This run uses the IHP SG13G2 PDK with a modified .lib file. The gates' delay, capacitance and power values were changed, so the results differ from those of the original IHP SG13G2. The other PDK files (.lef, .gds, wire RC) are unchanged.

`config.mk`:
```
export PLATFORM = ihp-sg13g2
export DESIGN_NAME = uart_tx_sched
export DESIGN_NICKNAME = d
export VERILOG_FILES = /design/src/rtl/uart_frame_pkg.sv /design/src/rtl/rr_arb.sv /design/src/rtl/uart_tx_sched.sv
export SDC_FILE = /design/constraint.sdc
export NUM_CORES = 1
export LEC_CHECK = 0
export BUFFER_PORTS_ARGS = -buffer_cell sg13g2_buf_2
export CORE_UTILIZATION = 53
export DETAILED_ROUTE_END_ITERATION = 6
export LIB_FILES = /design/modified/sg13g2_stdcell_typ_1p20V_25C.lib
export PLACE_DENSITY = 0.83
export SLEW_MARGIN = 5
export SYNTH_ARGS = -nofsm -noshare
export SYNTH_HDL_FRONTEND = slang
export SYNTH_SLANG_ARGS = --single-unit
```
`constraint.sdc`:
```
create_clock -name clk -period 2.2 [get_ports clk]
set_clock_uncertainty 0.05 [all_clocks]
set_input_delay 0.11 -clock clk [delete_from_list [all_inputs] [get_ports clk]]
set_output_delay 0.11 -clock clk [all_outputs]
set_load 0.005 [all_outputs]
```
`src/rtl/uart_frame_pkg.sv`:
```
`default_nettype none
// ============================================================================
// Module      : uart_frame_pkg
// Description : Shared constants and FSM state encoding for the UART TX
//               frame scheduler.
// Revision    : 1.0 - initial release
// ============================================================================
package uart_frame_pkg;

  // First byte of every frame, lets the receiver resynchronise
  localparam logic [7:0] SYNC_BYTE = 8'hA5;

  // Non-payload bytes per frame: sync, id, length, checksum
  localparam int FRAME_OVH = 4;

  typedef enum logic [2:0] {
    S_IDLE    = 3'd0,
    S_SYNC    = 3'd1,
    S_ID      = 3'd2,
    S_LEN     = 3'd3,
    S_PAYLOAD = 3'd4,
    S_CSUM    = 3'd5,
    S_GAP     = 3'd6
  } state_e;

endpackage
`default_nettype wire

```
`src/rtl/rr_arb.sv`:
```
`default_nettype none
// ============================================================================
// Module      : rr_arb
// Description : Round-robin arbiter over an eligibility mask. The search
//               starts one past the last granted requester; the pointer only
//               moves when the caller commits a grant.
// Revision    : 1.0 - initial release
// ============================================================================
module rr_arb #(
  parameter int NREQ = 2
) (
  input  logic            clk,
  input  logic            rst,
  input  logic [NREQ-1:0] elig_i,
  input  logic            upd_i,
  output logic [NREQ-1:0] gnt_o
);

  logic [1:0] last_q;
  logic       found;

  // Pick the first eligible requester at rotating offsets last+1 .. last+NREQ
  always_comb begin
    gnt_o = '0;
    found = 1'b0;
    for (int k = 1; k <= NREQ; k++) begin
      for (int j = 0; j < NREQ; j++) begin
        if (!found && (j == ((int'(last_q) + k) % NREQ)) && elig_i[j]) begin
          gnt_o[j] = 1'b1;
          found    = 1'b1;
        end
      end
    end
  end

  // Remember the winner so it drops to lowest priority next round
  always_ff @(posedge clk) begin
    if (rst) begin
      last_q <= 2'(NREQ - 1);
    end else if (upd_i) begin
      for (int j = 0; j < NREQ; j++) begin
        if (gnt_o[j]) last_q <= 2'(j);
      end
    end
  end

endmodule
`default_nettype wire

```
`src/rtl/uart_tx_sched.sv`:
```
`default_nettype none
// ============================================================================
// Module      : uart_tx_sched
// Description : Shares the UART TX FIFO write port between NREQ requesters.
//               Each grant emits one complete frame
//               (sync, id, len, payload, xor checksum); a frame only starts
//               when the FIFO can absorb all of it.
// Revision    : 1.0 - initial release
// ============================================================================
module uart_tx_sched
  import uart_frame_pkg::*;
#(
  parameter int NREQ       = 2,
  parameter int FIFO_DEPTH = 4096,
  parameter int UW         = 12
) (
  input  logic              clk,
  input  logic              rst,
  input  logic [NREQ-1:0]   req,
  input  logic [NREQ*8-1:0] req_len,
  output logic [NREQ-1:0]   gnt,
  input  logic [NREQ-1:0]   pl_valid,
  input  logic [NREQ*8-1:0] pl_data,
  output logic [NREQ-1:0]   pl_ready,
  output logic              tx_fifo_wen,
  output logic [7:0]        tx_fifo_wdata,
  input  logic              tx_fifo_full,
  input  logic [UW-1:0]     tx_fifo_usedw,
  output logic              busy,
  output logic              frame_done,
  output logic [1:0]        cur_id
);

  state_e            state_q, state_d;
  logic [NREQ-1:0]   gnt_q;
  logic [1:0]        cur_id_q;
  logic [7:0]        len_q;
  logic [7:0]        rem_q;
  logic [7:0]        csum_q;
  logic              wen_q,   wen_d;
  logic [7:0]        wdata_q, wdata_d;

  logic [31:0]       w_free;
  logic [NREQ-1:0]   w_elig;
  logic [NREQ-1:0]   w_arb_gnt;
  logic              w_grant;
  logic [1:0]        w_win_idx;
  logic [7:0]        w_win_len;
  logic [7:0]        w_pl_byte;
  logic              w_xfer;

  // Free space seen by the scheduler; a full flag overrides a stale level
  always_comb begin
    w_free = tx_fifo_full ? 32'd0 : (32'(FIFO_DEPTH) - 32'(tx_fifo_usedw));
  end

  // A requester is eligible only if its whole frame fits right now
  for (genvar i = 0; i < NREQ; i++) begin : g_elig
    assign w_elig[i] = req[i] &&
                       (w_free >= (32'(req_len[8*i +: 8]) + 32'(FRAME_OVH)));
  end

  rr_arb #(
    .NREQ (NREQ)
  ) u_arb (
    .clk    (clk),
    .rst    (rst),
    .elig_i (w_elig),
    .upd_i  (w_grant),
    .gnt_o  (w_arb_gnt)
  );

  assign w_grant = (state_q == S_IDLE) && (|w_elig);

  // Decode the winner's index/length and the granted requester's payload byte
  always_comb begin
    w_win_idx = 2'd0;
    w_win_len = 8'd0;
    w_pl_byte = 8'd0;
    for (int j = 0; j < NREQ; j++) begin
      if (w_arb_gnt[j]) begin
        w_win_idx = 2'(j);
        w_win_len = req_len[8*j +: 8];
      end
      if (gnt_q[j]) w_pl_byte = pl_data[8*j +: 8];
    end
  end

  assign w_xfer = |(pl_valid & pl_ready);

  // State register
  always_ff @(posedge clk) begin
    if (rst) state_q <= S_IDLE;
    else     state_q <= state_d;
  end

  // Next-state logic; header/trailer states hold while the FIFO is full
  always_comb begin
    state_d = state_q;
    case (state_q)
      S_IDLE:    if (w_grant)       state_d = S_SYNC;
      S_SYNC:    if (!tx_fifo_full) state_d = S_ID;
      S_ID:      if (!tx_fifo_full) state_d = S_LEN;
      S_LEN:     if (!tx_fifo_full) state_d = (len_q == 8'd0) ? S_CSUM : S_PAYLOAD;
      S_PAYLOAD: if (w_xfer && (rem_q == 8'd1)) state_d = S_CSUM;
      S_CSUM:    if (!tx_fifo_full) state_d = S_GAP;
      S_GAP:     state_d = S_IDLE;
      default:   state_d = S_IDLE;
    endcase
  end

  // Output decode: FIFO write request for the current state plus status flags
  always_comb begin
    wen_d      = 1'b0;
    wdata_d    = wdata_q;
    pl_ready   = '0;
    busy       = (state_q != S_IDLE);
    frame_done = (state_q == S_GAP);
    case (state_q)
      S_SYNC: begin
        wen_d   = !tx_fifo_full;
        wdata_d = SYNC_BYTE;
      end
      S_ID: begin
        wen_d   = !tx_fifo_full;
        wdata_d = {6'b0, cur_id_q};
      end
      S_LEN: begin
        wen_d   = !tx_fifo_full;
        wdata_d = len_q;
      end
      S_PAYLOAD: begin
        pl_ready = gnt_q & {NREQ{!tx_fifo_full}};
        wen_d    = w_xfer;
        if (w_xfer) wdata_d = w_pl_byte;
      end
      S_CSUM: begin
        wen_d   = !tx_fifo_full;
        wdata_d = csum_q;
      end
      default: ;
    endcase
  end

  // Frame context captured at grant, payload bookkeeping, registered FIFO port
  always_ff @(posedge clk) begin
    if (rst) begin
      gnt_q    <= '0;
      cur_id_q <= 2'd0;
      len_q    <= 8'd0;
      rem_q    <= 8'd0;
      csum_q   <= 8'd0;
      wen_q    <= 1'b0;
      wdata_q  <= 8'd0;
    end else begin
      wen_q   <= wen_d;
      wdata_q <= wdata_d;
      if (w_grant) begin
        gnt_q    <= w_arb_gnt;
        cur_id_q <= w_win_idx;
        len_q    <= w_win_len;
        rem_q    <= w_win_len;
        // Seed the checksum with the header bytes that precede the payload
        csum_q   <= {6'b0, w_win_idx} ^ w_win_len;
      end else begin
        // Grant spans the CSUM write, which lands during GAP
        if (state_q == S_GAP) gnt_q <= '0;
        if (w_xfer) begin
          rem_q  <= rem_q - 8'd1;
          csum_q <= csum_q ^ w_pl_byte;
        end
      end
    end
  end

  assign gnt           = gnt_q;
  assign cur_id        = cur_id_q;
  assign tx_fifo_wen   = wen_q;
  assign tx_fifo_wdata = wdata_q;

endmodule
`default_nettype wire

```
`ihp-sg13g2_excerpts/config.mk`:
```
# Excerpt of ihp-sg13g2/config.mk
# A value set with ?= is a default, which the design's own settings replace.
export DONT_USE_CELLS += \
sg13g2_lgcp_1 \
sg13g2_sighold \
sg13g2_slgcp_1 \
sg13g2_dfrbp_2
export IO_PLACER_V ?= Metal2
export IO_PLACER_H ?= Metal3
export MIN_ROUTING_LAYER    ?= Metal2
export MAX_ROUTING_LAYER    ?= Metal5
```
`ihp-sg13g2_excerpts/tech.lef`:
```
# Excerpt of ihp-sg13g2/lef/sg13g2_tech.lef
LAYER Metal2
  TYPE ROUTING ;
  DIRECTION VERTICAL ;
  PITCH 0.48 ;
  WIDTH 0.20 ;
END Metal2
LAYER Metal3
  TYPE ROUTING ;
  DIRECTION HORIZONTAL ;
  PITCH 0.42 ;
  WIDTH 0.20 ;
END Metal3
LAYER Metal4
  TYPE ROUTING ;
  DIRECTION VERTICAL ;
  PITCH 0.48 ;
  WIDTH 0.20 ;
END Metal4
LAYER Metal5
  TYPE ROUTING ;
  DIRECTION HORIZONTAL ;
  PITCH 0.42 ;
  WIDTH 0.20 ;
END Metal5
# Excerpt of ihp-sg13g2/lef/sg13g2_stdcell.lef
SITE CoreSite
  CLASS CORE ;
  SIZE 0.48 BY 3.78 ;
END CoreSite
```
`ihp-sg13g2_excerpts/setRC.tcl`:
```
# Excerpt of ihp-sg13g2/setRC.tcl
# Resistance in kohm and capacitance in pF, per um of wire. Final timing uses extracted values instead.
set_layer_rc -layer Metal2 -resistance 2.53519E-03 -capacitance 1.69121E-04
set_layer_rc -layer Metal3 -resistance 1.54329E-03 -capacitance 1.82832E-04
set_layer_rc -layer Metal4 -resistance 6.31424E-04 -capacitance 1.66454E-04
set_layer_rc -layer Metal5 -resistance 6.84051E-04 -capacitance 8.57431E-05
set_wire_rc -signal -resistance 2.07259E-03 -capacitance 1.73072E-04
set_wire_rc -clock -resistance 2.48603E-03 -capacitance 1.44812E-04
```
`ihp-sg13g2_excerpts/modified/cells.lib`:
```
/* modified .lib (not the original values) */
/* An excerpt, not the whole library; the values are the modified ones that the flow read. Cells:
   for some kinds of gate, the type with the most instances after synthesis (run 1). Some cells of
   the worst setup path after synthesis (run 1) are included. Some of that path's arcs have their
   delay table, with only the index points near the path's slews and loads. Of an arc's conditions,
   only those that set its delay on the path are kept. The other tables are samples, cut to their
   first index points. Other cells, attributes and tables are omitted. */
/* /design/modified/sg13g2_stdcell_typ_1p20V_25C.lib (modified) */
library (sg13g2_stdcell_typ_1p20V_25C) {
  delay_model : table_lookup;
  capacitive_load_unit (1,pf);
  leakage_power_unit : "1pW";
  time_unit : "1ns";
  voltage_unit : "1V";
  nom_voltage : 1.2;
  power_lut_template (POWER_7x7ds1) {
    variable_1 : input_transition_time;
    variable_2 : total_output_net_capacitance;
  }
  lu_table_template (TIMING_DELAY_7x7ds1) {
    variable_1 : input_net_transition;
    variable_2 : total_output_net_capacitance;
  }
  power_lut_template (passive_POWER_7x1ds1) {
    variable_1 : input_transition_time;
  }
  cell (sg13g2_a21o_1) {
    area : 12.7008;
    pin (X) {
      direction : "output";
      function : "((A1*A2)+B1)";
      max_capacitance : 0.3;
      timing () {
        related_pin : "A1";
        timing_sense : positive_unate;
        timing_type : combinational;
        when : "!B1";
        cell_fall (TIMING_DELAY_7x7ds1) {
          index_1 ("0.0186, 0.0966, 0.174");
          index_2 ("0.001, 0.0234, 0.039");
          values ( \
            "0.113198, 0.191474, 0.235396", \
            "0.149954, 0.229063, 0.273201", \
            "0.174664, 0.25594, 0.300414" \
          );
        }
      }
      timing () {
        related_pin : "B1";
        timing_sense : positive_unate;
        timing_type : combinational;
        when : "(A1 * !A2)";
        cell_fall (TIMING_DELAY_7x7ds1) {
          index_1 ("0.0186, 0.0966");
          index_2 ("0.001, 0.0234");
          values ( \
            "0.110872, 0.190346", \
            "0.150736, 0.230668" \
          );
        }
      }
    }
    pin (A1) {
      direction : "input";
      capacitance : 0.00277193;
    }
    pin (A2) {
      direction : "input";
      capacitance : 0.00286349;
    }
    pin (B1) {
      direction : "input";
      capacitance : 0.00268426;
    }
  }
  cell (sg13g2_a221oi_1) {
    area : 14.5152;
    cell_leakage_power : 388.326;
    pin (Y) {
      direction : "output";
      function : "!((A1*A2)+(B1*B2)+C1)";
      max_capacitance : 0.3;
      timing () {
        related_pin : "B2";
        timing_sense : negative_unate;
        timing_type : combinational;
        when : "(A1 * !A2 * B1 * !C1)";
        cell_rise (TIMING_DELAY_7x7ds1) {
          index_1 ("0.0186, 0.0966");
          index_2 ("0.001, 0.0234, 0.039");
          values ( \
            "0.132023, 0.377487, 0.546308", \
            "0.167608, 0.415236, 0.584466" \
          );
        }
      }
      timing () {
        related_pin : "C1";
        timing_sense : negative_unate;
        timing_type : combinational;
        when : "(A1 * !A2 * !B1 * !B2)";
        cell_fall (TIMING_DELAY_7x7ds1) {
          index_1 ("0.0186, 0.0966, 0.174, 0.3294");
          index_2 ("0.001, 0.0234");
          values ( \
            "0.0308013, 0.0941473", \
            "0.0617925, 0.151516", \
            "0.0785362, 0.194677", \
            "0.100402, 0.259783" \
          );
        }
      }
      internal_power () {
        related_pin : "C1";
        rise_power (POWER_7x7ds1) {
          index_1 ("0.0186, 0.0966");
          index_2 ("0.001, 0.0234");
          values ( \
            "0.00246615, 0.00267292", \
            "0.00237133, 0.00251477" \
          );
        }
      }
    }
    pin (A1) {
      direction : "input";
      capacitance : 0.00302588;
    }
    pin (A2) {
      direction : "input";
      capacitance : 0.00306252;
    }
    pin (B1) {
      direction : "input";
      capacitance : 0.00298302;
    }
    pin (B2) {
      direction : "input";
      capacitance : 0.003081;
    }
    pin (C1) {
      direction : "input";
      capacitance : 0.00291302;
    }
  }
  cell (sg13g2_and2_1) {
    area : 9.072;
    cell_leakage_power : 229.809;
    pin (X) {
      direction : "output";
      function : "(A*B)";
      max_capacitance : 0.3;
      timing () {
        related_pin : "A";
        timing_sense : positive_unate;
        timing_type : combinational;
        cell_rise (TIMING_DELAY_7x7ds1) {
          index_1 ("0.0186, 0.0966");
          index_2 ("0.001, 0.0234");
          values ( \
            "0.0656345, 0.133731", \
            "0.0975023, 0.166563" \
          );
        }
      }
    }
    pin (A) {
      direction : "input";
      capacitance : 0.00300022;
    }
    pin (B) {
      direction : "input";
      capacitance : 0.00299262;
    }
  }
  cell (sg13g2_buf_1) {
    area : 7.2576;
    cell_leakage_power : 163.269;
    pin (X) {
      direction : "output";
      function : "A";
      max_capacitance : 0.3;
    }
    pin (A) {
      direction : "input";
      capacitance : 0.00215022;
    }
  }
  cell (sg13g2_buf_8) {
    area : 23.5872;
    pin (X) {
      direction : "output";
      function : "A";
      max_capacitance : 2.4;
      timing () {
        related_pin : "A";
        timing_sense : positive_unate;
        timing_type : combinational;
        cell_rise (TIMING_DELAY_7x7ds1) {
          index_1 ("0.174, 0.3294, 0.6408");
          index_2 ("0.001, 0.1872");
          values ( \
            "0.139566, 0.229222", \
            "0.181536, 0.276459", \
            "0.239403, 0.345602" \
          );
        }
      }
    }
    pin (A) {
      direction : "input";
      capacitance : 0.00813749;
    }
  }
  cell (sg13g2_dfrbpq_1) {
    area : 48.9888;
    cell_leakage_power : 1143.56;
    pin (Q) {
      direction : "output";
      function : "IQ";
      max_capacitance : 0.3;
      timing () {
        related_pin : "CLK";
        timing_sense : non_unate;
        timing_type : rising_edge;
        cell_rise (TIMING_DELAY_7x7ds1) {
          index_1 ("0.0186, 0.0966, 0.174");
          index_2 ("0.001, 0.0234, 0.039");
          values ( \
            "0.229779, 0.325687, 0.389362", \
            "0.285008, 0.381762, 0.445607", \
            "0.322741, 0.419318, 0.483146" \
          );
        }
      }
    }
    pin (CLK) {
      direction : "input";
      capacitance : 0.00276968;
      internal_power () {
        rise_power (passive_POWER_7x1ds1) {
          index_1 ("0.0186, 0.0966");
          values ( \
            "0.00706995, 0.00682272" \
          );
        }
      }
    }
    pin (D) {
      direction : "input";
      capacitance : 0.00141962;
    }
    pin (RESET_B) {
      direction : "input";
      capacitance : 0.00508666;
    }
    ff (IQ,IQN) {
      clear : "RESET_B'";
      clocked_on : "CLK";
      next_state : "D";
    }
  }
  cell (sg13g2_inv_1) {
    area : 5.4432;
    cell_leakage_power : 151.838;
    pin (Y) {
      direction : "output";
      function : "!(A)";
      max_capacitance : 0.3;
      timing () {
        related_pin : "A";
        timing_sense : negative_unate;
        timing_type : combinational;
        cell_rise (TIMING_DELAY_7x7ds1) {
          index_1 ("0.0186, 0.0966");
          index_2 ("0.001, 0.0234");
          values ( \
            "0.0230325, 0.0950845", \
            "0.0446134, 0.142664" \
          );
        }
      }
    }
    pin (A) {
      direction : "input";
      capacitance : 0.00384238;
    }
  }
  cell (sg13g2_mux2_1) {
    area : 18.144;
    cell_leakage_power : 445.874;
    pin (X) {
      direction : "output";
      function : "(!S*A0)+(S*A1)";
      max_capacitance : 0.3;
    }
    pin (A0) {
      direction : "input";
      capacitance : 0.0040318;
    }
    pin (A1) {
      direction : "input";
      capacitance : 0.00418268;
    }
    pin (S) {
      direction : "input";
      capacitance : 0.00732295;
    }
  }
  cell (sg13g2_mux2_2) {
    area : 19.9584;
    pin (X) {
      direction : "output";
      function : "(!S*A0)+(S*A1)";
      max_capacitance : 0.6;
      timing () {
        related_pin : "S";
        timing_sense : negative_unate;
        timing_type : combinational;
        when : "(A0 * !A1)";
        cell_fall (TIMING_DELAY_7x7ds1) {
          index_1 ("0.174, 0.3294, 0.6408");
          index_2 ("0.001, 0.0468, 0.078");
          values ( \
            "0.255403, 0.348998, 0.394227", \
            "0.291867, 0.38541, 0.430411", \
            "0.345088, 0.438455, 0.483967" \
          );
        }
      }
    }
    pin (A0) {
      direction : "input";
      capacitance : 0.00401952;
    }
    pin (A1) {
      direction : "input";
      capacitance : 0.00416914;
    }
    pin (S) {
      direction : "input";
      capacitance : 0.00731116;
    }
  }
  cell (sg13g2_nand2_1) {
    area : 7.2576;
    cell_leakage_power : 122.681;
    pin (Y) {
      direction : "output";
      function : "!(A*B)";
      max_capacitance : 0.3;
      timing () {
        related_pin : "A";
        timing_sense : negative_unate;
        timing_type : combinational;
        cell_rise (TIMING_DELAY_7x7ds1) {
          index_1 ("0.0186, 0.0966");
          index_2 ("0.001, 0.0234, 0.039");
          values ( \
            "0.0181744, 0.0694882, 0.104077", \
            "0.0349645, 0.10361, 0.139433" \
          );
        }
      }
      internal_power () {
        related_pin : "B";
        rise_power (POWER_7x7ds1) {
          index_1 ("0.0186, 0.0966");
          index_2 ("0.001, 0.0234, 0.039");
          values ( \
            "0.00159206, 0.00171248, 0.00169234", \
            "0.00146756, 0.00160138, 0.00160562" \
          );
        }
      }
    }
    pin (A) {
      direction : "input";
      capacitance : 0.00271277;
    }
    pin (B) {
      direction : "input";
      capacitance : 0.00279943;
    }
  }
  cell (sg13g2_nor2_1) {
    area : 7.2576;
    cell_leakage_power : 142.628;
    pin (Y) {
      direction : "output";
      function : "!(A+B)";
      max_capacitance : 0.3;
    }
    pin (A) {
      direction : "input";
      capacitance : 0.00407451;
    }
    pin (B) {
      direction : "input";
      capacitance : 0.00391154;
    }
  }
  cell (sg13g2_nor4_2) {
    area : 21.7728;
    pin (Y) {
      direction : "output";
      function : "!(A+B+C+D)";
      max_capacitance : 0.6;
      timing () {
        related_pin : "B";
        timing_sense : negative_unate;
        timing_type : combinational;
        cell_rise (TIMING_DELAY_7x7ds1) {
          index_1 ("0.0186, 0.0966");
          index_2 ("0.001, 0.0468");
          values ( \
            "0.110658, 0.396457", \
            "0.137043, 0.424224" \
          );
        }
      }
    }
    pin (A) {
      direction : "input";
      capacitance : 0.0077169;
    }
    pin (B) {
      direction : "input";
      capacitance : 0.00766099;
    }
    pin (C) {
      direction : "input";
      capacitance : 0.00760056;
    }
    pin (D) {
      direction : "input";
      capacitance : 0.00741552;
    }
  }
  cell (sg13g2_o21ai_1) {
    area : 9.072;
    cell_leakage_power : 182.362;
    pin (Y) {
      direction : "output";
      function : "!((A1+A2)*B1)";
      max_capacitance : 0.3;
      timing () {
        related_pin : "A1";
        timing_sense : negative_unate;
        timing_type : combinational;
        cell_rise (TIMING_DELAY_7x7ds1) {
          index_1 ("0.0186, 0.0966, 0.174");
          index_2 ("0.001, 0.0234");
          values ( \
            "0.0935781, 0.313078", \
            "0.133488, 0.358445", \
            "0.159438, 0.397271" \
          );
        }
      }
    }
    pin (A1) {
      direction : "input";
      capacitance : 0.00380985;
    }
    pin (A2) {
      direction : "input";
      capacitance : 0.00377488;
    }
    pin (B1) {
      direction : "input";
      capacitance : 0.00362688;
    }
  }
  cell (sg13g2_or2_1) {
    area : 9.072;
    cell_leakage_power : 298.727;
    pin (X) {
      direction : "output";
      function : "(A+B)";
      max_capacitance : 0.3;
      timing () {
        related_pin : "A";
        timing_sense : positive_unate;
        timing_type : combinational;
        cell_rise (TIMING_DELAY_7x7ds1) {
          index_1 ("0.0186, 0.0966");
          index_2 ("0.001, 0.0234, 0.039");
          values ( \
            "0.0631307, 0.137022, 0.185667", \
            "0.104754, 0.179231, 0.227936" \
          );
        }
      }
    }
    pin (A) {
      direction : "input";
      capacitance : 0.00350563;
    }
    pin (B) {
      direction : "input";
      capacitance : 0.00326191;
    }
  }
  cell (sg13g2_tiehi) {
    area : 7.2576;
    cell_leakage_power : 152.133;
    pin (L_HI) {
      direction : "output";
      function : "1";
    }
  }
  cell (sg13g2_xnor2_1) {
    area : 14.5152;
    cell_leakage_power : 449.912;
    pin (Y) {
      direction : "output";
      function : "!(A^B)";
      max_capacitance : 0.3;
      timing () {
        related_pin : "A";
        timing_sense : non_unate;
        timing_type : combinational;
        cell_rise (TIMING_DELAY_7x7ds1) {
          index_1 ("0.0186, 0.0966");
          index_2 ("0.001, 0.0234, 0.039");
          values ( \
            "0.0522203, 0.178958, 0.265293", \
            "0.0786603, 0.20984, 0.296524" \
          );
        }
      }
    }
    pin (A) {
      direction : "input";
      capacitance : 0.00668993;
    }
    pin (B) {
      direction : "input";
      capacitance : 0.00605509;
    }
  }
}
```
(results with the modified .lib)
# The excerpt's cells in the synthesized netlist (run 1)
[synth_cell_usage]
columns = ["cell_type", "count", "area_um2"]
rows = [
  ["nand2_1", 54, 391.9],
  ["dfrbpq_1", 40, 1959.6],
  ["o21ai_1", 38, 344.7],
  ["inv_1", 37, 201.4],
  ["nor2_1", 33, 239.5],
  ["a221oi_1", 29, 420.9],
  ["buf_1", 27, 196.0],
  ["a21o_1", 23, 292.1],
  ["or2_1", 18, 163.3],
  ["and2_1", 9, 81.6],
  ["xnor2_1", 8, 116.1],
  ["buf_8", 5, 117.9],
  ["mux2_1", 3, 54.4],
  ["nor4_2", 1, 21.8],
  ["mux2_2", 1, 20.0],
  ["tiehi", 1, 7.3],
  ["other types (23)", 168, 1778.9],
  ["all cells", 495, 6407.5],
]

# Cell delays on the worst setup path before layout (run 1)
# Ideal clock, no wire load.
[synth_launch]
kind = "input port to flip-flop"
port_arrival_ns = 0.1100
[synth_path_arcs]
columns = ["cell_type", "pins", "edges", "in_slew_ns", "fanout", "load_cap_pF", "cell_delay_ns"]
rows = [
  ["buf_8", "A to X", "fall to fall", 0.0000, 6, 0.0256, 0.0741],
  ["nor4_2", "B to Y", "fall to rise", 0.0290, 4, 0.0217, 0.2432],
  ["mux2_2", "S to X", "rise to fall", 0.2497, 6, 0.0168, 0.3054],
  ["a221oi_1", "B2 to Y", "fall to rise", 0.0681, 1, 0.0030, 0.1766],
  ["a221oi_1", "C1 to Y", "rise to fall", 0.1343, 1, 0.0026, 0.0774],
  ["a21o_1", "B1 to X", "fall to fall", 0.0814, 2, 0.0059, 0.1604],
  ["a21o_1", "A1 to X", "fall to fall", 0.0450, 3, 0.0089, 0.1533],
  ["a221oi_1", "A1 to Y", "fall to rise", 0.0552, 1, 0.0083, 0.2282],
  ["buf_8", "A to X", "rise to rise", 0.2117, 10, 0.0325, 0.1651],
  ["a22oi_1", "A2 to Y", "rise to fall", 0.0451, 5, 0.0147, 0.1455],
  ["a21o_1", "A1 to X", "fall to fall", 0.1419, 1, 0.0030, 0.1716],
  ["a221oi_1", "B2 to Y", "fall to rise", 0.0352, 1, 0.0014, 0.1441],
]
[synth_path_end]
arrival_time_ns = 2.1549
required_ns = 1.9352
path_slack_ns = -0.2197

(results with the modified .lib)
==> results of run 1 <==
-- stage by stage --
stage               instances  hold slack, ns  util (%)  total power (uW)
finish                    699          0.0349      71.1              1910
global route              699          0.0214      71.1              2040
CTS                       696          0.0182      69.7              1870
detailed placement        678           0.323      67.2              1550
global placement          678           0.310      67.2              1510
floorplan                 534           0.196         -              1280
-- routing by layer --
| layer | GRT usage, % | vias up | routed length, um |
|---|---|---|---|
| Metal5 | 0 | - | 35 |
| Metal2 | 27.3 | 1969 | 8580 |
| Metal1 | - | 2167 | - |
| Metal4 | 0.218 | 5 | 1160 |
| Metal3 | 16.0 | 228 | 7030 |
-- worst max-delay path, cell delays in order --
cell and delay [ns]:
buf_16 0.07, nor4_2 0.23, mux2_2 0.24, buf_1 0.11, nand2_2 0.05, a221oi_1 0.19
o21ai_1 0.15, a21o_1 0.22, buf_2 0.13, buf_8 0.10, and3_2 0.12, buf_8 0.10
nor2_2 0.11, buf_8 0.14, o21ai_1 0.08, a221oi_1 0.25
-- state kept, by name, indices dropped and copies added (netlist names) --
signal and count:
state_q 3, tx_fifo_wen 1, u_arb.last_q 1, csum_q 8, gnt 2, len_q 8, cur_id 1, rem_q 8
tx_fifo_wdata 8
-- cell families (layout without fill, tap and decap cells) --
logic type / count (synthesis) / in the layout / share of synthesized area [%]
AO/OA/AOI/OAI: 143 / 143 / 25.0
XOR/XNOR: 10 / 10 / 2.27
buffers and inverters: 83 / 248 / 10.8
flip-flops: 40 / 40 / 30.6
multiplexers: 4 / 4 / 1.16
other: 2 / 41 / 0.227
AND/OR/NAND/NOR: 213 / 213 / 29.9
-- timing repair --
| item | in CTS | in global routing |
|---|---|---|
| gates resized for setup | 12 | 27 |
| hold endpoints to repair | 0 | 0 |
| cloned | 0 | 0 |
| setup buffers | 10 | 11 |
| pin swaps | 19 | 15 |
| setup endpoints to repair | 15 | 33 |
-- power groups by stage --
stage,registers (uW),clock network (uW),logic [uW]
floorplan,796,0,487
CTS,814,304,749
global placement,819,0,695
detailed placement,823,0,727
finish,816,300,799
global route,828,333,880
-- layout make-up --
cell class | count | share of cell area (%)
flip-flops and latches | 40 | 23.8
multi-input cells | 370 | 46.3
tie cells | 41 | 3.61
inverters | 37 | 2.47
clock buffers | 9 | 1.59
repair buffers | 202 | 22.2
-- cells in the final DEF, fill, tap and decap left out, types with 10 or more instances in the layout --
cell type	netlist	routed
buf_4	3	13
dfrbpq_1	40	39
nor2_1	33	33
a21oi_2	1	11
tiehi	1	40
a21oi_1	24	14
o21ai_1	38	38
a221oi_1	29	29
buf_1	27	110
a22oi_1	26	26
nor3_1	22	22
buf_2	10	79
nand2_1	54	53
nand4_1	10	10
nand3_1	21	21
a21o_1	23	23
inv_1	37	36
or2_1	18	18
-- how the worst max path moves through the flow --
stage	startpoint	to	cells past startpoint
after floorplan	tx_fifo_usedw[1]	rem_q[6]	12
after global placement	tx_fifo_usedw[2]	csum_q[1]	13
after detailed placement	tx_fifo_usedw[2]	rem_q[5]	13
after CTS	tx_fifo_usedw[3]	csum_q[5]	13
after global routing	tx_fifo_usedw[0]	rem_q[5]	16
final	tx_fifo_usedw[0]	rem_q[5]	16
==> flow_summary.json, run 1 <==
{
  "grt_max_degree": 9,
  "violations": "setup timing",
  "core_um2": 11600,
  "drc_errors": 0,
  "final_cell_area_um2": 8230,
  "start_util_pct": 55.3,
  "hold_buffers": 0,
  "path_clk_slew_ns": 0.06,
  "ys.flop_type": "dfrbpq_1",
  "fmax_ghz": 0.412,
  "cts-root-buf": "buf_4",
  "grt-ovfl-total": 0,
  "synthDistinctLibCells": 39,
  "peakVddDrop_uv": 10100,
  "switching_share_pct": 37.6,
  "antenna_found_initial": 0,
  "ys_seq_area_share_pct": 30.6,
  "drt_iter0_markers": 344,
  "synth_commonest_cells": "54 x nand2_1, 40 x dfrbpq_1, 38 x o21ai_1, 37 x inv_1, 33 x nor2_1",
  "reg2reg_setup_slack_ns": 0.08,
  "report.final.slew_viol_count": 0,
  "grt_pass1_vias": 4214,
  "finalHoldViolations": 0,
  "tapCellCount": 0,
  "numCtsBuffers": 9,
  "worst_slack_ns": -0.229,
  "cts_tree": "built",
  "max_cap_viol_count": 0,
  "multiInputGateArea_um2": 3810,
  "synth_top_area_share_pct": 30.6,
  "hold_path.startpoint": "rst",
  "r2r-end": "rem_q[5]",
  "power-per-cell-area_nw_per_um2": 233,
  "yosysMostFrequentCell": "nand2_1",
  "pwr-share-clk_pct": 15.7,
  "crit_required_ns": 2.17,
  "crit_arrival_ns": 2.40,
  "grt_pass1_wl_um": 25800,
  "worst_setup_path_end_kind": "flip-flop",
  "dieArea_um2": 21000,
  "worstSetupPathType": "input port to flip-flop",
  "tightest_slew_ns": 0.491,
  "die_y_um": 145,
  "nNetsFinal": 752,
  "num_vias": 4369,
  "syn_area_um2": 6410,
  "rsz0062_at_grt": "yes",
  "die_w_um": 145,
  "gp_routability_congestion": 0.504,
  "syn-instance-count": 495,
  "pwr-share-comb_pct": 41.7,
  "p_sw_uw": 721,
  "wl_um": 16800,
  "leakagePower_uw": 0.583,
  "syn2layout_area_growth_pct": 28.5,
  "insertedDiodeCount": 0,
  "setup.worst_path.start_class": "input port",
  "reg2reg_depth": 7,
  "ff_latch_area_um2": 1960,
  "avgSynthCellArea_um2": 12.9,
  "drive_gt1_share_pct": 18.5,
  "finalSetupTns_ns": -2.14,
  "clockBufferDepth": 2,
  "holdPathEnd": "rem_q[0]",
  "hpwlAfterDp_um": 13300,
  "setup_viol_count_final": 22,
  "cts.sinks": 40,
  "h-tree-depth": 3,
  "yosys_warnings": 1,
  "drv_fanout": 0,
  "cp_max_fo": 8,
  "rows": 28,
  "grt_use_total_pct": 10.5,
  "seqPwrFrac_pct": 42.6,
  "postRouteAntennaNets": 0,
  "ys_ff_latch": 40,
  "rr_startpoint": "state_q[0]",
  "clock_latency_ns": 0.28,
  "hp-class": "input port to flip-flop",
  "relSlewSlack_pct": 80.4,
  "ioPinCount": 68,
  "dpl_cell_area_um2": 7780,
  "via_per_inst": 6.25,
  "min_path_cells": 2,
  "post-route-period-util_pct": 110,
  "fillers": 594,
  "dp_slack_ns": -0.414,
  "fin_crit_ns": 2.43,
  "synth.top_cells.by_area": "dfrbpq_1 31%, a221oi_1 6.6%, nand2_1 6.1%, o21ai_1 5.4%, a21o_1 4.6%",
  "p_int_uw": 1190,
  "drt_pre_antenna_iters": 4,
  "numPortBuffers": 66,
  "routedWlPerCell_um": 24.1,
  "yosys.area.top_type": "dfrbpq_1",
  "status": "finished with violations"
}
Power figures use the tool's default switching activity.
==> run 2, diff against run 1 <==
--- a/config.mk
+++ b/config.mk
@@ -9,6 +9,7 @@
 export CORE_UTILIZATION = 53
 export DETAILED_ROUTE_END_ITERATION = 6
 export LIB_FILES = /design/modified/sg13g2_stdcell_typ_1p20V_25C.lib
+export MAX_ROUTING_LAYER = Metal4
 export PLACE_DENSITY = 0.83
 export SLEW_MARGIN = 5
 export SYNTH_ARGS = -nofsm -noshare
(results with the modified .lib)
==> flow_summary.json, run 2 (synthesis gave the netlist of run 1 again) <==
{
  "leakagePower_uw": 0.583,
  "ioPinCount": 68,
  "finalHoldViolations": 0,
  "routedWlPerCell_um": 24.2,
  "cts-root-buf": "buf_4",
  "crit_required_ns": 2.17,
  "nNetsFinal": 752,
  "max_cap_viol_count": 0,
  "dpl_cell_area_um2": 7780,
  "drc_errors": 0,
  "post-route-period-util_pct": 110,
  "die_y_um": 145,
  "syn2layout_area_growth_pct": 28.5,
  "power-per-cell-area_nw_per_um2": 233,
  "pwr-share-comb_pct": 41.8,
  "wl_um": 16900,
  "worstSetupPathType": "input port to flip-flop",
  "layout_commonest_cell": "buf_1",
  "numCtsBuffers": 9,
  "cts_tree": "built",
  "drt_pre_antenna_iters": 5,
  "clockBufferDepth": 2,
  "switching_share_pct": 37.7,
  "start_util_pct": 55.3,
  "fillers": 594,
  "grt_pass1_wl_um": 25900,
  "pwr-share-clk_pct": 15.6,
  "postRouteAntennaNets": 0,
  "grt-ovfl-total": 0,
  "h-tree-depth": 3,
  "final_cell_area_um2": 8230,
  "report.final.slew_viol_count": 0,
  "grt_pass1_vias": 4237,
  "cp_cell_sequence": "buf_16 > nor4_2 > mux2_2 > buf_1 > nand2_2 > a221oi_1 > o21ai_1 > a21o_1 > buf_2 > buf_8 > and3_2 > buf_8 > nor2_2 > buf_8 > o21ai_1 > a221oi_1",
  "num_vias": 4382,
  "slowest_stage": "a221oi_1",
  "rsz0062_at_grt": "yes",
  "setup_viol_count_final": 22,
  "antenna_found_initial": 0,
  "path_buf_inv": 6,
  "fin_crit_ns": 2.43,
  "rows": 28,
  "slowest_delay_ns": 0.25,
  "die_w_um": 145,
  "dieArea_um2": 21000,
  "fmax_ghz": 0.411,
  "insertedDiodeCount": 0,
  "grt_use_total_pct": 14.7,
  "gp_routability_congestion": 0.624,
  "violations": "setup timing",
  "path_clk_slew_ns": 0.05,
  "hp-class": "input port to flip-flop",
  "cp_top_family": "compound AO/OA/AOI/OAI gates",
  "cts.sinks": 40,
  "drt_iter0_markers": 351,
  "clock_latency_ns": 0.28,
  "fin_cells": 699,
  "worst_setup_path_end_kind": "flip-flop",
  "drv_fanout": 0,
  "worst_slack_ns": -0.231,
  "cpMostUsedCell": "buf_8",
  "seqPwrFrac_pct": 42.6,
  "core_um2": 11600,
  "p_int_uw": 1190,
  "dp.cells": 678,
  "grt_max_degree": 9,
  "setup.worst_path.start_class": "input port",
  "via_per_inst": 6.27,
  "tightest_slew_ns": 0.495,
  "relSlewSlack_pct": 80.3,
  "status": "finished with violations",
  "hpwlAfterDp_um": 13300,
  "hold_buffers": 0,
  "peakVddDrop_uv": 10000,
  "p_sw_uw": 722,
  "numPortBuffers": 66,
  "final_cell_mix": "110 x buf_1, 79 x buf_2, 53 x nand2_1, 40 x tiehi, 39 x dfrbpq_1",
  "hold_ws_ns": 0.0400,
  "tapCellCount": 0,
  "cp_max_fo": 8,
  "drive_gt1_share_pct": 18.5,
  "crit_arrival_ns": 2.40
}
run 2: cell counts in the layout (fill, tap and decap cells not counted):
Identical to the previous run, type by type.
run 2: power by group through the flow:
stage | combinational (uW) | clock, uW | sequential [uW]
after global placement | 695 | 0 | 819
after CTS | 749 | 304 | 814
final | 801 | 300 | 816
after floorplan | 487 | 0 | 796
after detailed placement | 727 | 0 | 823
after global routing | 880 | 333 | 828
run 2: path summary, 6_finish.rpt:
| check | start | to | slack [ns] | depth (start not counted) |
|---|---|---|---|---|
| max | tx_fifo_usedw[0] | rem_q[5] | -0.23 | 16 |
| min | rst | rem_q[0] | 0.04 | 2 |
| max reg2reg | state_q[0] | rem_q[5] | 0.07 | 7 |
| min reg2reg | tx_fifo_wdata[0] | tx_fifo_wdata[0] | 0.39 | 2 |
run 2: what timing repair did:
item                       4_1_cts  5_1_grt
pin swaps                       19       15
setup endpoints to repair       15       33
setup buffers                   10       11
resized for setup               12       27
run 2: final cells by class:
type                    instances  area, um2  share of cell area, %
clock buffers                   9        131                   1.59
inverters                      37        203                   2.47
multi-input cells             370       3810                   46.3
flip-flops and latches         40       1960                   23.8
tie cells                      41        298                   3.61
repair buffers                202       1830                   22.2
run 2: metal layers:
metal   vias up  GRT usage [%]  routed length (um)
Metal1     2164              -                   -
Metal2     1986           27.4                8580
Metal3      232           15.9                7080
Metal4        0          0.218                1230
Metal5        -              -                   0
run 2: stage by stage:
stage / total power, uW / worst slack, ns / TNS [ns] / util (%)
floorplan: 1280 / -0.188 / -2.50 / -
global placement: 1510 / -0.277 / -5.42 / 67.2
detailed placement: 1550 / -0.414 / -8.62 / 67.2
CTS: 1870 / -0.0978 / -0.723 / 69.7
global route: 2040 / -0.302 / -4.35 / 71.1
finish: 1920 / -0.231 / -2.12 / 71.1
==> run 3, diff against run 2 <==
--- a/config.mk
+++ b/config.mk
@@ -10,7 +10,7 @@
 export DETAILED_ROUTE_END_ITERATION = 6
 export LIB_FILES = /design/modified/sg13g2_stdcell_typ_1p20V_25C.lib
 export MAX_ROUTING_LAYER = Metal4
-export PLACE_DENSITY = 0.83
+export PLACE_DENSITY = 0.85
 export SLEW_MARGIN = 5
 export SYNTH_ARGS = -nofsm -noshare
 export SYNTH_HDL_FRONTEND = slang
(results with the modified .lib)
==> flow_summary.json, run 3 (synthesis gave the netlist of run 1 again) <==
{
  "peakVddDrop_uv": 2720,
  "maxUsedRoutingLayer": "Metal4",
  "routedWlPerCell_um": 24.3,
  "drv_fanout": 0,
  "hold_path.startpoint": "rst",
  "power-per-cell-area_nw_per_um2": 232,
  "cts-root-buf": "buf_4",
  "syn2layout_area_growth_pct": 32.1,
  "drt_pre_antenna_iters": 5,
  "final_cell_mix": "130 x buf_1, 84 x buf_2, 52 x nand2_1, 40 x dfrbpq_1, 40 x tiehi",
  "grt-ovfl-total": 0,
  "grt_pass1_wl_um": 26500,
  "grt_pass1_vias": 4277,
  "hold_ws_ns": 0.0319,
  "h-tree-depth": 3,
  "rows": 28,
  "max_cap_viol_count": 0,
  "die_w_um": 145,
  "num_vias": 4586,
  "fmax_ghz": 0.409,
  "grt_max_degree": 9,
  "nNetsFinal": 780,
  "fin_cells": 727,
  "violations": "setup timing",
  "numCtsBuffers": 9,
  "worst_slack_ns": -0.248,
  "path_clk_slew_ns": 0.05,
  "numPortBuffers": 66,
  "pwr-share-clk_pct": 15.2,
  "cts.sinks": 40,
  "setup.worst_path.start_class": "input port",
  "clockBufferDepth": 2,
  "via_per_inst": 6.31,
  "insertedDiodeCount": 0,
  "p_int_uw": 1220,
  "leakagePower_uw": 0.564,
  "fillers": 545,
  "grt_use_total_pct": 15.0,
  "fin_util_pct": 73.1,
  "drc_errors": 0,
  "wl_um": 17700,
  "tapCellCount": 0,
  "die_y_um": 145,
  "wl_metal4_um": 1780,
  "relSlewSlack_pct": 82.4,
  "pwr-share-comb_pct": 43.5,
  "cp_max_fo": 7,
  "rsz0062_at_grt": "yes",
  "seqPwrFrac_pct": 41.3,
  "post-route-period-util_pct": 111,
  "cts_tree": "built",
  "tightest_slew_ns": 0.442,
  "drt_iter0_markers": 536,
  "ff_latch_area_um2": 1960,
  "setup_viol_count_final": 28,
  "fin_crit_ns": 2.45,
  "dieArea_um2": 21000,
  "p_sw_uw": 737,
  "wl_metal2_um": 8620,
  "gp_routability_congestion": 0.621,
  "metal3WireLength_um": 7260,
  "worstSetupStartpoint": "tx_fifo_usedw[1]",
  "finalPower_uw": 1960,
  "ioPinCount": 68,
  "multiInputGateArea_um2": 3780,
  "status": "finished with violations",
  "hold_buffers": 0,
  "crit_arrival_ns": 2.45,
  "crit_required_ns": 2.20,
  "dp.cells": 695,
  "clock_latency_ns": 0.28,
  "dp_slack_ns": -0.506,
  "worst_setup_path_end_kind": "flip-flop",
  "drive_gt1_share_pct": 17.6,
  "switching_share_pct": 37.6,
  "worstSetupPathType": "input port to flip-flop",
  "layout_commonest_cell": "buf_1",
  "finalHoldViolations": 0,
  "report.final.slew_viol_count": 0,
  "postRouteAntennaNets": 0,
  "rr_startpoint": "state_q[1]",
  "antenna_found_initial": 0,
  "hpwlAfterDp_um": 13600,
  "core_um2": 11600,
  "hp-class": "input port to flip-flop",
  "start_util_pct": 55.3
}
run 3: cell count changes in the layout (fill, tap and decap cells not counted), moves of 4 or more:
cell / before / now
a21oi_1: 14 / 21
a21oi_2: 11 / 4
buf_1: 110 / 130
buf_2: 79 / 84
buf_8: 7 / 11
run 3: metrics by stage:
stage	setup TNS [ns]	cell area, um2
2_1_floorplan	-2.50	6740
3_3_place_gp	-7.64	7940
3_5_place_dp	-10.95	7940
4_1_cts	-0.939	8300
5_1_grt	-7.44	8460
6_report	-4.60	8460
run 3: power by group through the flow:
stage | logic, uW | registers (uW) | clock network [uW]
6_report | 852 | 810 | 298
5_1_grt | 928 | 821 | 326
4_1_cts | 786 | 808 | 301
3_5_place_dp | 757 | 817 | 0
3_3_place_gp | 723 | 812 | 0
2_1_floorplan | 487 | 796 | 0
run 3: repair_timing:
item | in CTS | in global routing
pin swaps | 21 | 17
setup endpoints to repair | 27 | 28
setup buffers | 19 | 10
gates cloned | 0 | 0
gates resized for setup | 12 | 16
run 3: worst max-delay path, cell delays in order:
cell and delay [ns]:
buf_16 0.07, nor4_2 0.26, mux2_2 0.32, buf_1 0.12, nand2_1 0.04, a221oi_1 0.10, a21o_1 0.19, a21o_1 0.17
a221oi_1 0.25, buf_2 0.21, buf_1 0.10, a22oi_1 0.16, buf_1 0.17, a221oi_1 0.19
run 3: area by class of cell:
type	instances	share of cell area, %
multi-input combinational	370	44.6
timing repair buffer	230	24.8
sequential	40	23.2
tie	41	3.52
inverter	37	2.38
clock buffer	9	1.54
run 3: per-layer routing:
layer | vias up | global-route usage (%)
Metal1 | 2216 | -
Metal2 | 2063 | 28.1
Metal3 | 307 | 15.7
Metal4 | 0 | 0.873
Metal5 | - | -
run 3: final timing paths:
path | endpoint | slack [ns] | cells past startpoint
setup / recovery | csum_q[2] | -0.25 | 14
hold / removal | rem_q[0] | 0.03 | 2
setup reg to reg | csum_q[2] | 0.07 | 8
hold reg to reg | tx_fifo_wdata[5] | 0.38 | 2
